==> src/rtl/branch_target_unit.sv <==
// branch_target_unit
// Two-stage control-transfer target unit for JAL, JALR and conditional
// branches. Stage 1 registers the request operands; stage 2 registers the
// computed target, link address, taken flag and fault flags, which drive the
// outputs directly. Both stages share one advance condition, so a full pipe
// with the consumer ready accepts a new request every cycle without a bubble.
module branch_target_unit #(
  parameter int WORD_SIZE  = 32,
  parameter int IMM_WIDTH  = 21,
  parameter int COMPRESSED = 0
) (
  input  logic                 clk,
  input  logic                 reset_n,
  input  logic                 flush,
  input  logic                 in_valid,
  output logic                 in_ready,
  input  logic [1:0]           mode,
  input  logic [2:0]           funct3,
  input  logic [WORD_SIZE-1:0] pc,
  input  logic [WORD_SIZE-1:0] rs1,
  input  logic [WORD_SIZE-1:0] rs2,
  input  logic [IMM_WIDTH-1:0] imm,
  output logic                 out_valid,
  input  logic                 out_ready,
  output logic [WORD_SIZE-1:0] target,
  output logic [WORD_SIZE-1:0] link,
  output logic                 taken,
  output logic                 misaligned,
  output logic                 illegal
);

  localparam logic [1:0] MODE_JAL    = 2'b00;
  localparam logic [1:0] MODE_JALR   = 2'b01;
  localparam logic [1:0] MODE_BRANCH = 2'b10;

  localparam logic [2:0] F3_EQ  = 3'b000;
  localparam logic [2:0] F3_NE  = 3'b001;
  localparam logic [2:0] F3_LT  = 3'b100;
  localparam logic [2:0] F3_GE  = 3'b101;
  localparam logic [2:0] F3_LTU = 3'b110;
  localparam logic [2:0] F3_GEU = 3'b111;

  localparam logic [WORD_SIZE-1:0] LINK_STEP = WORD_SIZE'(4);
  localparam logic [WORD_SIZE-1:0] JALR_MASK = {{(WORD_SIZE-1){1'b1}}, 1'b0};

  // Stage 1 request registers
  logic                 s1_valid;
  logic [1:0]           s1_mode;
  logic [2:0]           s1_funct3;
  logic [WORD_SIZE-1:0] s1_pc;
  logic [WORD_SIZE-1:0] s1_rs1;
  logic [WORD_SIZE-1:0] s1_rs2;
  logic [IMM_WIDTH-1:0] s1_imm;

  // Stage 1 combinational results
  logic [WORD_SIZE-1:0] imm_ext;
  logic [WORD_SIZE-1:0] pc_target;
  logic [WORD_SIZE-1:0] rs1_target;
  logic                 cond_eq;
  logic                 cond_lt;
  logic                 cond_ltu;
  logic                 cond_true;
  logic                 funct3_rsvd;
  logic [WORD_SIZE-1:0] nxt_target;
  logic [WORD_SIZE-1:0] nxt_link;
  logic                 nxt_taken;
  logic                 nxt_misaligned;
  logic                 nxt_illegal;

  // Pipeline handshake
  logic s2_load;
  logic accept;

  // S2 is free when empty or being drained; S1 advances on the same condition.
  assign s2_load  = !out_valid || out_ready;
  assign in_ready = reset_n && (!s1_valid || s2_load);
  assign accept   = in_valid && in_ready;

  // Stage 1 valid bit: flush kills, new request fills, drain empties.
  always_ff @(posedge clk or negedge reset_n) begin
    if (!reset_n) begin
      s1_valid <= 1'b0;
    end else if (flush) begin
      s1_valid <= 1'b0;
    end else if (accept) begin
      s1_valid <= 1'b1;
    end else if (s2_load) begin
      s1_valid <= 1'b0;
    end
  end

  // Stage 1 operand capture on acceptance; data survives a flush untouched.
  always_ff @(posedge clk or negedge reset_n) begin
    if (!reset_n) begin
      s1_mode   <= 2'b00;
      s1_funct3 <= 3'b000;
      s1_pc     <= '0;
      s1_rs1    <= '0;
      s1_rs2    <= '0;
      s1_imm    <= '0;
    end else if (accept) begin
      s1_mode   <= mode;
      s1_funct3 <= funct3;
      s1_pc     <= pc;
      s1_rs1    <= rs1;
      s1_rs2    <= rs2;
      s1_imm    <= imm;
    end
  end

  // Target arithmetic and branch condition evaluation on stage 1 operands.
  always_comb begin
    imm_ext    = WORD_SIZE'($signed(s1_imm));
    pc_target  = s1_pc + imm_ext;
    rs1_target = (s1_rs1 + imm_ext) & JALR_MASK;
    cond_eq    = (s1_rs1 == s1_rs2);
    cond_lt    = ($signed(s1_rs1) < $signed(s1_rs2));
    cond_ltu   = (s1_rs1 < s1_rs2);

    cond_true   = 1'b0;
    funct3_rsvd = 1'b0;
    case (s1_funct3)
      F3_EQ:   cond_true = cond_eq;
      F3_NE:   cond_true = !cond_eq;
      F3_LT:   cond_true = cond_lt;
      F3_GE:   cond_true = !cond_lt;
      F3_LTU:  cond_true = cond_ltu;
      F3_GEU:  cond_true = !cond_ltu;
      default: funct3_rsvd = 1'b1;
    endcase
  end

  // Result selection by mode; illegal requests never redirect or fault.
  always_comb begin
    nxt_link    = s1_pc + LINK_STEP;
    nxt_target  = pc_target;
    nxt_taken   = 1'b0;
    nxt_illegal = 1'b0;
    case (s1_mode)
      MODE_JAL: begin
        nxt_target = pc_target;
        nxt_taken  = 1'b1;
      end
      MODE_JALR: begin
        nxt_target = rs1_target;
        nxt_taken  = 1'b1;
      end
      MODE_BRANCH: begin
        nxt_target  = pc_target;
        nxt_illegal = funct3_rsvd;
        nxt_taken   = cond_true && !funct3_rsvd;
      end
      default: begin
        nxt_target  = pc_target;
        nxt_illegal = 1'b1;
        nxt_taken   = 1'b0;
      end
    endcase

    // Only a redirect that actually happens can fault on alignment.
    if (COMPRESSED != 0) begin
      nxt_misaligned = nxt_taken && nxt_target[0];
    end else begin
      nxt_misaligned = nxt_taken && (|nxt_target[1:0]);
    end
  end

  // Stage 2 valid bit: flush overrides the consumer handshake.
  always_ff @(posedge clk or negedge reset_n) begin
    if (!reset_n) begin
      out_valid <= 1'b0;
    end else if (flush) begin
      out_valid <= 1'b0;
    end else if (s2_load) begin
      out_valid <= s1_valid;
    end
  end

  // Stage 2 result registers; held stable while the consumer stalls.
  always_ff @(posedge clk or negedge reset_n) begin
    if (!reset_n) begin
      target     <= '0;
      link       <= '0;
      taken      <= 1'b0;
      misaligned <= 1'b0;
      illegal    <= 1'b0;
    end else if (s2_load && s1_valid) begin
      target     <= nxt_target;
      link       <= nxt_link;
      taken      <= nxt_taken;
      misaligned <= nxt_misaligned;
      illegal    <= nxt_illegal;
    end
  end

endmodule
==> config.mk <==
export PLATFORM = asap7
export DESIGN_NAME = branch_target_unit
export DESIGN_NICKNAME = d
export VERILOG_FILES = /design/src/rtl/branch_target_unit.sv
export SDC_FILE = /design/constraint.sdc
export NUM_CORES = 1
export LEC_CHECK = 0
export BUFFER_PORTS_ARGS = -buffer_cell BUFx2_ASAP7_75t_R
export CORE_MARGIN = 0.5
export CORE_UTILIZATION = 40
export CORNER = TC
export DETAILED_ROUTE_END_ITERATION = 8
export PLACE_DENSITY = 0.65
export SLEW_MARGIN = 40
export SYNTH_ARGS = -nofsm -noshare
export SYNTH_HDL_FRONTEND = slang
export SYNTH_SLANG_ARGS = --single-unit
==> constraint.sdc <==
# times in ps, capacitances in fF
create_clock -name clk -period 780 [get_ports clk]
set_input_delay 117 -clock clk [delete_from_list [all_inputs] [get_ports clk]]
set_output_delay 117 -clock clk [all_outputs]
set_load 3 [all_outputs]
### After elaboration in Yosys (flattened, before gate mapping)

Index checks and enable logic that the tools add are counted.

* input port bits: 127
* bits in registers: 191
* word-level logic and storage cells: 55

* reductions and logical operators: 19
* equality and inequality tests: 8
* multiplexer cells: 10
* $add $sub $neg: 3
* magnitude comparators: 2

Operators with widths (count)
* 32-bit adder: 2
* 32-bit less-than comparator: 2
* 32-bit by 3-bit adder with 32-bit output (second input constant): 1
* 32-bit equality test: 1
* 32-bit 2-to-1 mux: 1
* 3-bit equality test (second input constant): 4
* 1-bit 2-to-1 mux: 6
* 1-bit case mux with 6 select lines: 1
* 6-bit OR reduction: 1
* 1-bit logical AND: 5
* 1-bit zero test: 5
* 1-bit case mux with 2 select lines: 2
* 2-bit OR reduction: 2
* 3-bit by 1-bit equality test with 1-bit output (second input constant): 1
* 3-bit zero test: 1
* 3-bit nonzero test: 1
* 2-bit by 1-bit equality test with 1-bit output (second input constant): 1
* 2-bit equality test (second input constant): 1
* 2-bit zero test: 1
* 1-bit logical OR: 2
* 2-bit nonzero test: 1

### Depth between registers and ports, before layout

Gate-level depths: netlist of run 1.

* word-level depth: 7
* gate-level depth with buffers: 13

### Worst setup path before layout of run 1

No wires, ideal clock.

* path kind: reg2reg
* start point: register s1_pc[3]
* end point: register link[31]
* cell stages (with the launch flop): 12
* arrival time: 548.7 ps
* path slack: 212.2 ps
* period minus slack after synthesis: 567.8 ps
* setup time: 19.1 ps
* cell sequence: DFFASRHQNx1 > BUFx2 > OR5x1 > OR5x1 > OR4x1 > OR3x1 > OR4x1 > OR3x1 > OR4x1 > OR4x1 > XOR2x2 > AO21x1

* word-level cells in the longest chain between the ends: 1

Ends and longest elaborated chain
* start, declared: line 50 `logic [WORD_SIZE-1:0] s1_pc;`
* start signal, assigned: line 104 `s1_pc <= pc;`
* 32-bit by 3-bit adder with 32-bit output: line 135 `nxt_link = s1_pc + LINK_STEP;`
* end signal, assigned: line 189 `link <= nxt_link;`
* end, declared: line 26 `output logic [WORD_SIZE-1:0] link,`

Every way passes these cells.
A chain may end at the register's enable or synchronous reset.

### Final worst setup path of run 1

* start point: register s1_pc[2]
* end point: register link[31]

Same word-level chain as after synthesis.

==> results_dict.tcl, run 1 <==
set metrics [dict create \
    wire_per_inst_um 2.36 \
    postCtsSetupRepairBufs 0 \
    syn_area_per_cell_um2 0.135 \
    dieWidth_um 23.9 \
    drc 0 \
    r2r_slack_ps 152 \
    critPathLaunchType "register" \
    worstMarginPinSlew_ps 183 \
    clkTransAtPathRegs_ps 16 \
    synth_ff_type "DFFASRHQNx1" \
    worstPathArrival_ps 689 \
    portBuffers 195 \
    crit_required_ps 840 \
    ys_types 40 \
    area_growth_pct 13.9 \
    clock_path_buffers 2 \
    core_um2 517 \
    critPathKind "register to register" \
    slew_viol_final 0 \
    period_share_pct 80.6 \
    worstSkewPairLatency_ps 88 \
    die_h_um 23.9 \
    rsz0062_at_grt "false" \
    drv_cap 0 \
    hold_violations 0 \
    p_leak_uw 0.166 \
    worstHoldPathType "input pin to async pin" \
    ys_seq_elements 191 \
    yosysMostFrequentCell "AO21x1" \
    setup_viol 0 \
    initial_core_util_pct 40.5 \
    yosysTopAreaCellShare_pct 34.6 \
    cts_inserted_buffers 17 \
    r2r-start "s1_pc[2]" \
    maxSlewHeadroom_pct 42.9 \
    fin_total_pwr_uw 1210 \
    fin_cells 2037 \
    end_kind "register" \
    num-nets-final 1985 \
    whs_ps 39.1 \
    synthTopCellsByArea "DFFASRHQNx1, AO21x1, XNOR2x2" \
    htree_levels 4 \
    root_buffer "BUFx8" \
    grt_pass1_wl_um 7290 \
    netlist_area_um2 209 \
    finClkSkew_ps 12.3 \
    yosys.area.top_type "DFFASRHQNx1" \
    synthArstFlopShare_pct 100 \
    drt_iter0_drc 381 \
    yosysSeqAreaShare_pct 34.6 \
    ys_top_cells_by_count "AO21x1, DFFASRHQNx1, INVx1" \
    crit_fanout 10 \
    grt_pass1_vias 13700 \
    run_status "complete, no violations" \
    holdBufCountCts 0 \
    track_usage_pct 10.3 \
    place_inst 2001 \
    antenna_left 0 \
    max_freq_ghz 1.59 \
    vias 15100 \
    grt_max_degree 72 \
    drtPass1Iterations 4 \
    yosysWarningCount 1 \
    ir_drop_mv 1.53 \
    syn_inst 1549 \
    drt_wl_total_um 4810 \
    overflow 0 \
    cts_sinks 191 \
    cts_resized 0 \
    tns_ps 0 \
    cts_tree "built" \
    nFillCells 2710 \
    rows 84 \
    p_per_area_mw_per_mm2 5080 \
    viasPerCell 7.40 \
    drive_gt1_share_pct 40.9 \
    r2r_cells 10 \
    io_pins 196 \
    die_area_um2 569 \
    gp_congestion 0.582 \
    antenna_cells 0 \
    r2r_end "link[31]" \
    dpl.hpwl_um 3660 \
    fin_crit_ps 628 \
]
[worst max-delay path: stages (launching register included)]
cell	delay [ps]
DFFASRHQNx1	95
OR5x1	73
OR5x1	69
OR4x1	53
OR3x1	44
OR4x1	54
OR3x1	52
OR4x1	56
OR4x1	44
XOR2x2	35
AO21x1	19
[layer usage]
layer | track usage [%] | up-vias | routed length (um) | share of wire [%]
M2 | 24.9 | 8458 | 1970 | 41
M3 | 20.2 | 795 | 2300 | 48
M4 | 3.17 | 142 | 408 | 8.5
M7 | 0 | - | 0 | 0
M1 | - | 5688 | - | -
M5 | 2.37 | 0 | 129 | 2.7
M6 | 0 | 0 | 0 | 0
[layout by cell type, fill, tap and decap left out, types with 5 or more instances in the layout]
cell type / count
AO211x2: 5
NAND2x1: 63
AND2x2: 120
OAI21x1: 24
XNOR2x2: 106
AND5x1: 8
BUFx3: 8
XOR2x2: 55
AOI21x1: 13
BUFx16f: 18
AO21x1: 205
AO22x1: 15
MAJx2: 43
NOR2x1: 92
DFFASRHQNx1: 191
OA21x2: 52
AND3x1: 40
OAI22x1: 5
OR4x1: 21
OR2x2: 55
TIEHIx1: 191
AND4x1: 24
INVx1: 133
AO31x2: 8
OA31x2: 6
OR3x1: 43
OA211x2: 44
OA22x2: 19
BUFx2: 194
AO221x1: 9
OA221x2: 6
OR5x1: 10
AO32x1: 7
[final cells by class]
class	instances	area (um^2)	share of cell area (%)
clock buffer	18	5.51	2.31
clock inverter	14	1.95	0.820
inverter	133	5.82	2.44
multi-input combinational	1111	123	51.5
sequential	191	72.4	30.4
tap	168	4.90	2.06
tie	191	8.35	3.51
timing repair buffer	211	16.6	6.98
[how the worst max path moves through the flow]
stage          slack (ps)      from  cells past startpoint        to
3_3_place_gp          169  s1_pc[2]                     10  link[31]
3_5_place_dp          162  s1_pc[2]                     10  link[31]
5_1_grt               135  s1_pc[2]                     10  link[31]
6_report              152  s1_pc[2]                     10  link[31]
2_1_floorplan         212  s1_pc[3]                     11  link[31]
4_1_cts               156  s1_pc[2]                     10  link[31]
[sequential cells by signal, indices dropped and copies added (netlist names)]
register and flops:
s1_valid 1, illegal 1, s1_mode 2, s1_rs1 32, taken 1, s1_imm 21, out_valid 1, s1_funct3 3
link 32, s1_pc 32, target 32, s1_rs2 32, misaligned 1
[power by group]
part | internal [uW] | leakage, uW | switching, uW
Combinational | 284 | 0.122 | 241
Clock | 162 | 0.0107 | 136
Sequential | 311 | 0.0327 | 74.7
[cells by family (layout without fill, tap and decap cells)]
kind of cell             Yosys count  count (layout)  synth area share [%]
AND/OR/NAND/NOR                  481             481                  20.9
adder cells (fa/ha/maj)           45              45                  2.89
other                              1             191                0.0209
flip-flops                       191             191                  34.6
AO/OA/AOI/OAI                    424             424                  22.5
buffers and inverters            246             376                  6.74
XOR/XNOR                         161             161                  12.3
[per-stage QoR]
step | instance area (um^2) | setup slack, ps | utilization, %
2_1_floorplan | 217 | 212 | -
3_3_place_gp | 230 | 169 | 44.4
3_5_place_dp | 230 | 162 | 44.4
4_1_cts | 237 | 156 | 45.9
5_1_grt | 238 | 135 | 46.1
6_report | 238 | 152 | 46.1
Power figures use the tool's default switching activity.
==> run 2, diff against run 1 <==
- PLACE_DENSITY: 0.65 -> 0.67
- clock period: 780 -> 515 ps (I/O delays scaled with it)
==> run 2 against run 1 <==
Effect of this change:
- critical path depth is the same
- critical path type unchanged
- wire length grew 1.4%
- cell area grew 1.8%
- die area is the same
- sequential power grew 46%
- critical endpoint is now link[30]
- combinational power grew 60%
==> results_dict.tcl, run 2 (synthesis gave the netlist of run 1 again) <==
set metrics [dict create \
    drtPass1Iterations 4 \
    core_um2 517 \
    tns_ps 0 \
    vias 15400 \
    die_area_um2 569 \
    cts_sinks 191 \
    end_kind "register" \
    routed-wl-m4_um 428 \
    worstMarginPinSlew_ps 174 \
    run_status "complete, no violations" \
    viasPerCell 7.36 \
    hold_violations 0 \
    track_usage_pct 10.4 \
    critPathKind "register to register" \
    dpl.hpwl_um 3790 \
    final_common_cell "AO21x1" \
    portBuffers 195 \
    wl_m3_um 2310 \
    antenna_left 0 \
    crit_required_ps 577 \
    maxSlewHeadroom_pct 45.8 \
    num-nets-final 2033 \
    drt_wl_total_um 4870 \
    slew_viol_final 0 \
    fin_crit_ps 497 \
    grt_max_degree 140 \
    grt_pass1_vias 13700 \
    drv_cap 0 \
    period_share_pct 96.5 \
    wire_per_inst_um 2.34 \
    root_buffer "BUFx8" \
    io_pins 196 \
    cts_resized 0 \
    initial_core_util_pct 40.5 \
    dieWidth_um 23.9 \
    p_per_area_mw_per_mm2 7630 \
    critPathLaunchType "register" \
    nFillCells 2640 \
    rows 84 \
    overflow 0 \
    htree_levels 4 \
    finClkSkew_ps 12.2 \
    setup_viol 0 \
    routedLengthm2_um 2020 \
    cts_tree "built" \
    cts_inserted_buffers 17 \
    area_growth_pct 15.9 \
    crit_fanout 7 \
    p_leak_uw 0.171 \
    max_freq_ghz 2.01 \
    r2r_end "link[30]" \
    worstSkewPairLatency_ps 87 \
    r2r-start "s1_pc[6]" \
    drt_iter0_drc 354 \
    ir_drop_mv 2.41 \
    antenna_cells 0 \
    rsz0062_at_grt "false" \
    drc 0 \
    clock_path_buffers 2 \
    worstHoldPathType "input pin to async pin" \
    whs_ps 5.45 \
    r2r_cells 10 \
    grt_pass1_wl_um 7320 \
    layout_common_cells "AO21x1, BUFx2, DFFASRHQNx1, TIEHIx1, INVx1" \
    drive_gt1_share_pct 42.5 \
    r2r_slack_ps 18 \
    die_h_um 23.9 \
    worstPathArrival_ps 559 \
    gp_congestion 0.585 \
    clkTransAtPathRegs_ps 14 \
]
==> run 2: how the worst max path moves through the flow <==
stage / start / to / slack, ps / cells after the start
3_3_place_gp: s1_pc[6] / link[31] / 18 / 10
2_1_floorplan: s1_pc[5] / link[31] / -33 / 11
4_1_cts: s1_pc[6] / link[31] / 15 / 10
5_1_grt: s1_pc[6] / link[30] / 7 / 10
3_5_place_dp: s1_pc[6] / link[30] / 17 / 10
6_report: s1_pc[6] / link[30] / 18 / 10
==> run 2: timing repair <==
item	4_1_cts	5_1_grt
setup buffers	0	1
endpoints found under the hold margin	8	0
endpoints found under the setup margin	0	2
hold buffers	2	0
==> run 2: critical path, cell delays in order, from the launching register on <==
cell and delay, ps:
DFFASRHQNx1 61, OR5x1 55, OR5x1 46, OR4x1 47, OR3x1 36, OR4x1 42, OR3x2 47, OR4x1 48
OR3x1 36, XOR2x2 36, AO21x1 18
==> run 2: power by group <==
group	total [uW]	internal, uW	switching [uW]
Combinational	838	444	394
Clock	448	250	198
Sequential	563	471	92.1
==> run 2: layout make-up <==
class / instances / area [um^2] / share of cell area, %
inverters: 133 / 5.82 / 2.40
repair buffers: 259 / 20.9 / 8.63
clock inverters: 12 / 1.66 / 0.686
multi-input cells: 1111 / 123 / 50.6
flip-flops and latches: 191 / 72.4 / 29.9
tie cells: 191 / 8.35 / 3.45
well taps: 168 / 4.90 / 2.02
clock buffers: 20 / 5.76 / 2.38
==> run 2: through the flow <==
| stage | utilization (%) | cells | total power (uW) | area [um^2] | worst slack (ps) |
|---|---|---|---|---|---|
| 2_1_floorplan | - | 1739 | 1250 | 217 | -32.9 |
| 3_3_place_gp | 45.2 | 2046 | 1400 | 234 | 17.9 |
| 3_5_place_dp | 45.2 | 2048 | 1400 | 234 | 16.8 |
| 4_1_cts | 46.7 | 2082 | 1850 | 241 | 15.5 |
| 5_1_grt | 46.9 | 2085 | 1910 | 242 | 6.77 |
| 6_report | 46.9 | 2085 | 1850 | 242 | 18.1 |
==> run 2: per-layer routing <==
metal	up-vias	GRT usage, %	share of wire (%)
M1	5784	-	-
M2	8585	25.9	41
M3	863	20.1	47
M4	122	2.84	8.8
M5	0	1.99	2.3
M6	0	0	0
M7	-	0	0
==> run 3, diff against run 2 <==
- CELL_PAD_IN_SITES_DETAIL_PLACEMENT: not set -> 2
- CELL_PAD_IN_SITES_GLOBAL_PLACEMENT: not set -> 2
- CORE_UTILIZATION: 40 -> 36
- PLACE_DENSITY: 0.67 -> 0.84
==> run 3 against run 2 <==
Effect of this change:
- via count rose by 2.8%
- first-iteration DRC count fell by 13%
- combinational power rose by 1%
- largest cell class unchanged
- utilization fell by 4.8 points
- critical endpoint is now target[24]
- wire length rose by 13%
==> results_dict.tcl, run 3 (synthesis gave the netlist of run 1 again) <==
set metrics [dict create \
    crit_required_ps 587 \
    die_area_um2 630 \
    critPathLaunchType "register" \
    maxSlewHeadroom_pct 43.3 \
    crit_fanout 4 \
    io_pins 196 \
    p_leak_uw 0.173 \
    hold_violations 0 \
    globalRoute.busiestLayer "M2" \
    finClkSkew_ps 9.06 \
    cts_tree "built" \
    setup_viol 0 \
    ir_drop_mv 3.09 \
    max_freq_ghz 2.00 \
    critPathKind "register to register" \
    antenna_cells 0 \
    core_um2 577 \
    period_share_pct 96.9 \
    antenna_left 0 \
    layout_common_cells "AO21x1, BUFx2, DFFASRHQNx1, TIEHIx1, INVx1" \
    grt_pass1_vias 15300 \
    gr-usage-m4_pct 2.63 \
    worstHoldPathType "input pin to async pin" \
    grt_max_degree 72 \
    final_common_cell "AO21x1" \
    p_per_area_mw_per_mm2 7720 \
    clkTransAtPathRegs_ps 14 \
    drc 0 \
    drt_wl_total_um 5520 \
    vias 15800 \
    portBuffers 195 \
    dpl.hpwl_um 4320 \
    dpl_cell_area_um2 234 \
    drtPass1Iterations 4 \
    drt_iter0_drc 308 \
    num-nets-final 2036 \
    postCtsSetupRepairBufs 0 \
    grt_pass1_wl_um 8430 \
    slew_viol_final 0 \
    rows 89 \
    cts_inserted_buffers 17 \
    grtUsagem2_pct 24.8 \
    use_m3_pct 21.4 \
    cts_sinks 191 \
    viasPerCell 7.52 \
    wl_m3_um 2740 \
    drive_gt1_share_pct 42.6 \
    whs_ps 7.49 \
    end_kind "register" \
    rsz0062_at_grt "false" \
    dieWidth_um 25.1 \
    htree_levels 4 \
    overflow 0 \
    root_buffer "BUFx8" \
    drv_cap 0 \
    area_growth_pct 16.3 \
    wire_per_inst_um 2.63 \
    worstSkewPairLatency_ps 85 \
    fin_crit_ps 499 \
    gp_congestion 0.590 \
    worstPathArrival_ps 571 \
    routed-wl-m4_um 355 \
    initial_core_util_pct 36.2 \
    final_area_um2 243 \
    routedLengthm2_um 2300 \
    track_usage_pct 10.6 \
    die_h_um 25.1 \
    clock_path_buffers 2 \
    run_status "complete, no violations" \
    worstMarginPinSlew_ps 181 \
]
-- run 3: cell types whose count changed in the layout (fill, tap and decap cells not counted), sizes merged --
cell	before	now
BUF	279	285
CKINVDC	2	1
INV	143	141
-- run 3: power breakdown --
part / switching (uW) / leakage (uW) / internal, uW
registers: 93.8 / 0.0327 / 471
clock network: 192 / 0.0111 / 273
logic: 405 / 0.129 / 445
total: 690 / 0.173 / 1190
-- run 3: metal layers --
| metal | part of all wire, % | up-vias |
|---|---|---|
| M7 | 0 | - |
| M6 | 0.018 | 0 |
| M5 | 2.2 | 2 |
| M4 | 6.4 | 132 |
| M3 | 50 | 673 |
| M2 | 42 | 9187 |
| M1 | - | 5790 |
-- run 3: final cells by class --
type | instances | area (um^2)
timing repair buffer | 262 | 21.4
inverter | 133 | 5.82
clock inverter | 9 | 1.06
tap | 178 | 5.19
tie | 191 | 8.35
fill | 3523 | 334
sequential | 191 | 72.4
clock buffer | 23 | 6.44
multi-input combinational | 1111 | 123
-- run 3: stage by stage --
stage	instances	setup WS, ps	TNS (ps)	power, uW	utilization (%)
2_1_floorplan	1739	-32.9	-74.7	1250	-
3_3_place_gp	2058	35.0	0	1400	40.5
3_5_place_dp	2060	26.2	0	1420	40.6
4_1_cts	2094	14.4	0	1880	41.9
5_1_grt	2098	2.49	0	1940	42.1
6_report	2098	16.0	0	1880	42.1
-- run 3: repair_timing --
| item | in CTS | in global routing |
|---|---|---|
| gates resized for setup | 0 | 0 |
| hold buffers | 2 | 0 |
| setup endpoints to repair | 0 | 1 |
| endpoints found under the hold margin | 6 | 0 |
-- run 3: path summary, 6_finish.rpt --
kind,cells past startpoint,slack (ps),from,to
max,12,16,s1_imm[1],target[24]
min,2,7,reset_n,target[12]
max reg2reg,12,16,s1_imm[1],target[24]
min reg2reg,1,58,misaligned,misaligned
max in group asynchronous,6,310,reset_n,s1_funct3[2]
min in group clk,2,12,rs2[21],s1_rs2[21]
-- run 3: worst max-delay path, cell delays in order, from the launching register on --
cell and delay, ps:
DFFASRHQNx1 61, INVx1 31, FAx1 35, MAJx2 41
OA221x2 41, OR4x1 39, OA21x2 23, OA211x2 37
OR5x1 48, OA211x2 38, XNOR2x2 28, OR3x1 28
OA211x2 37
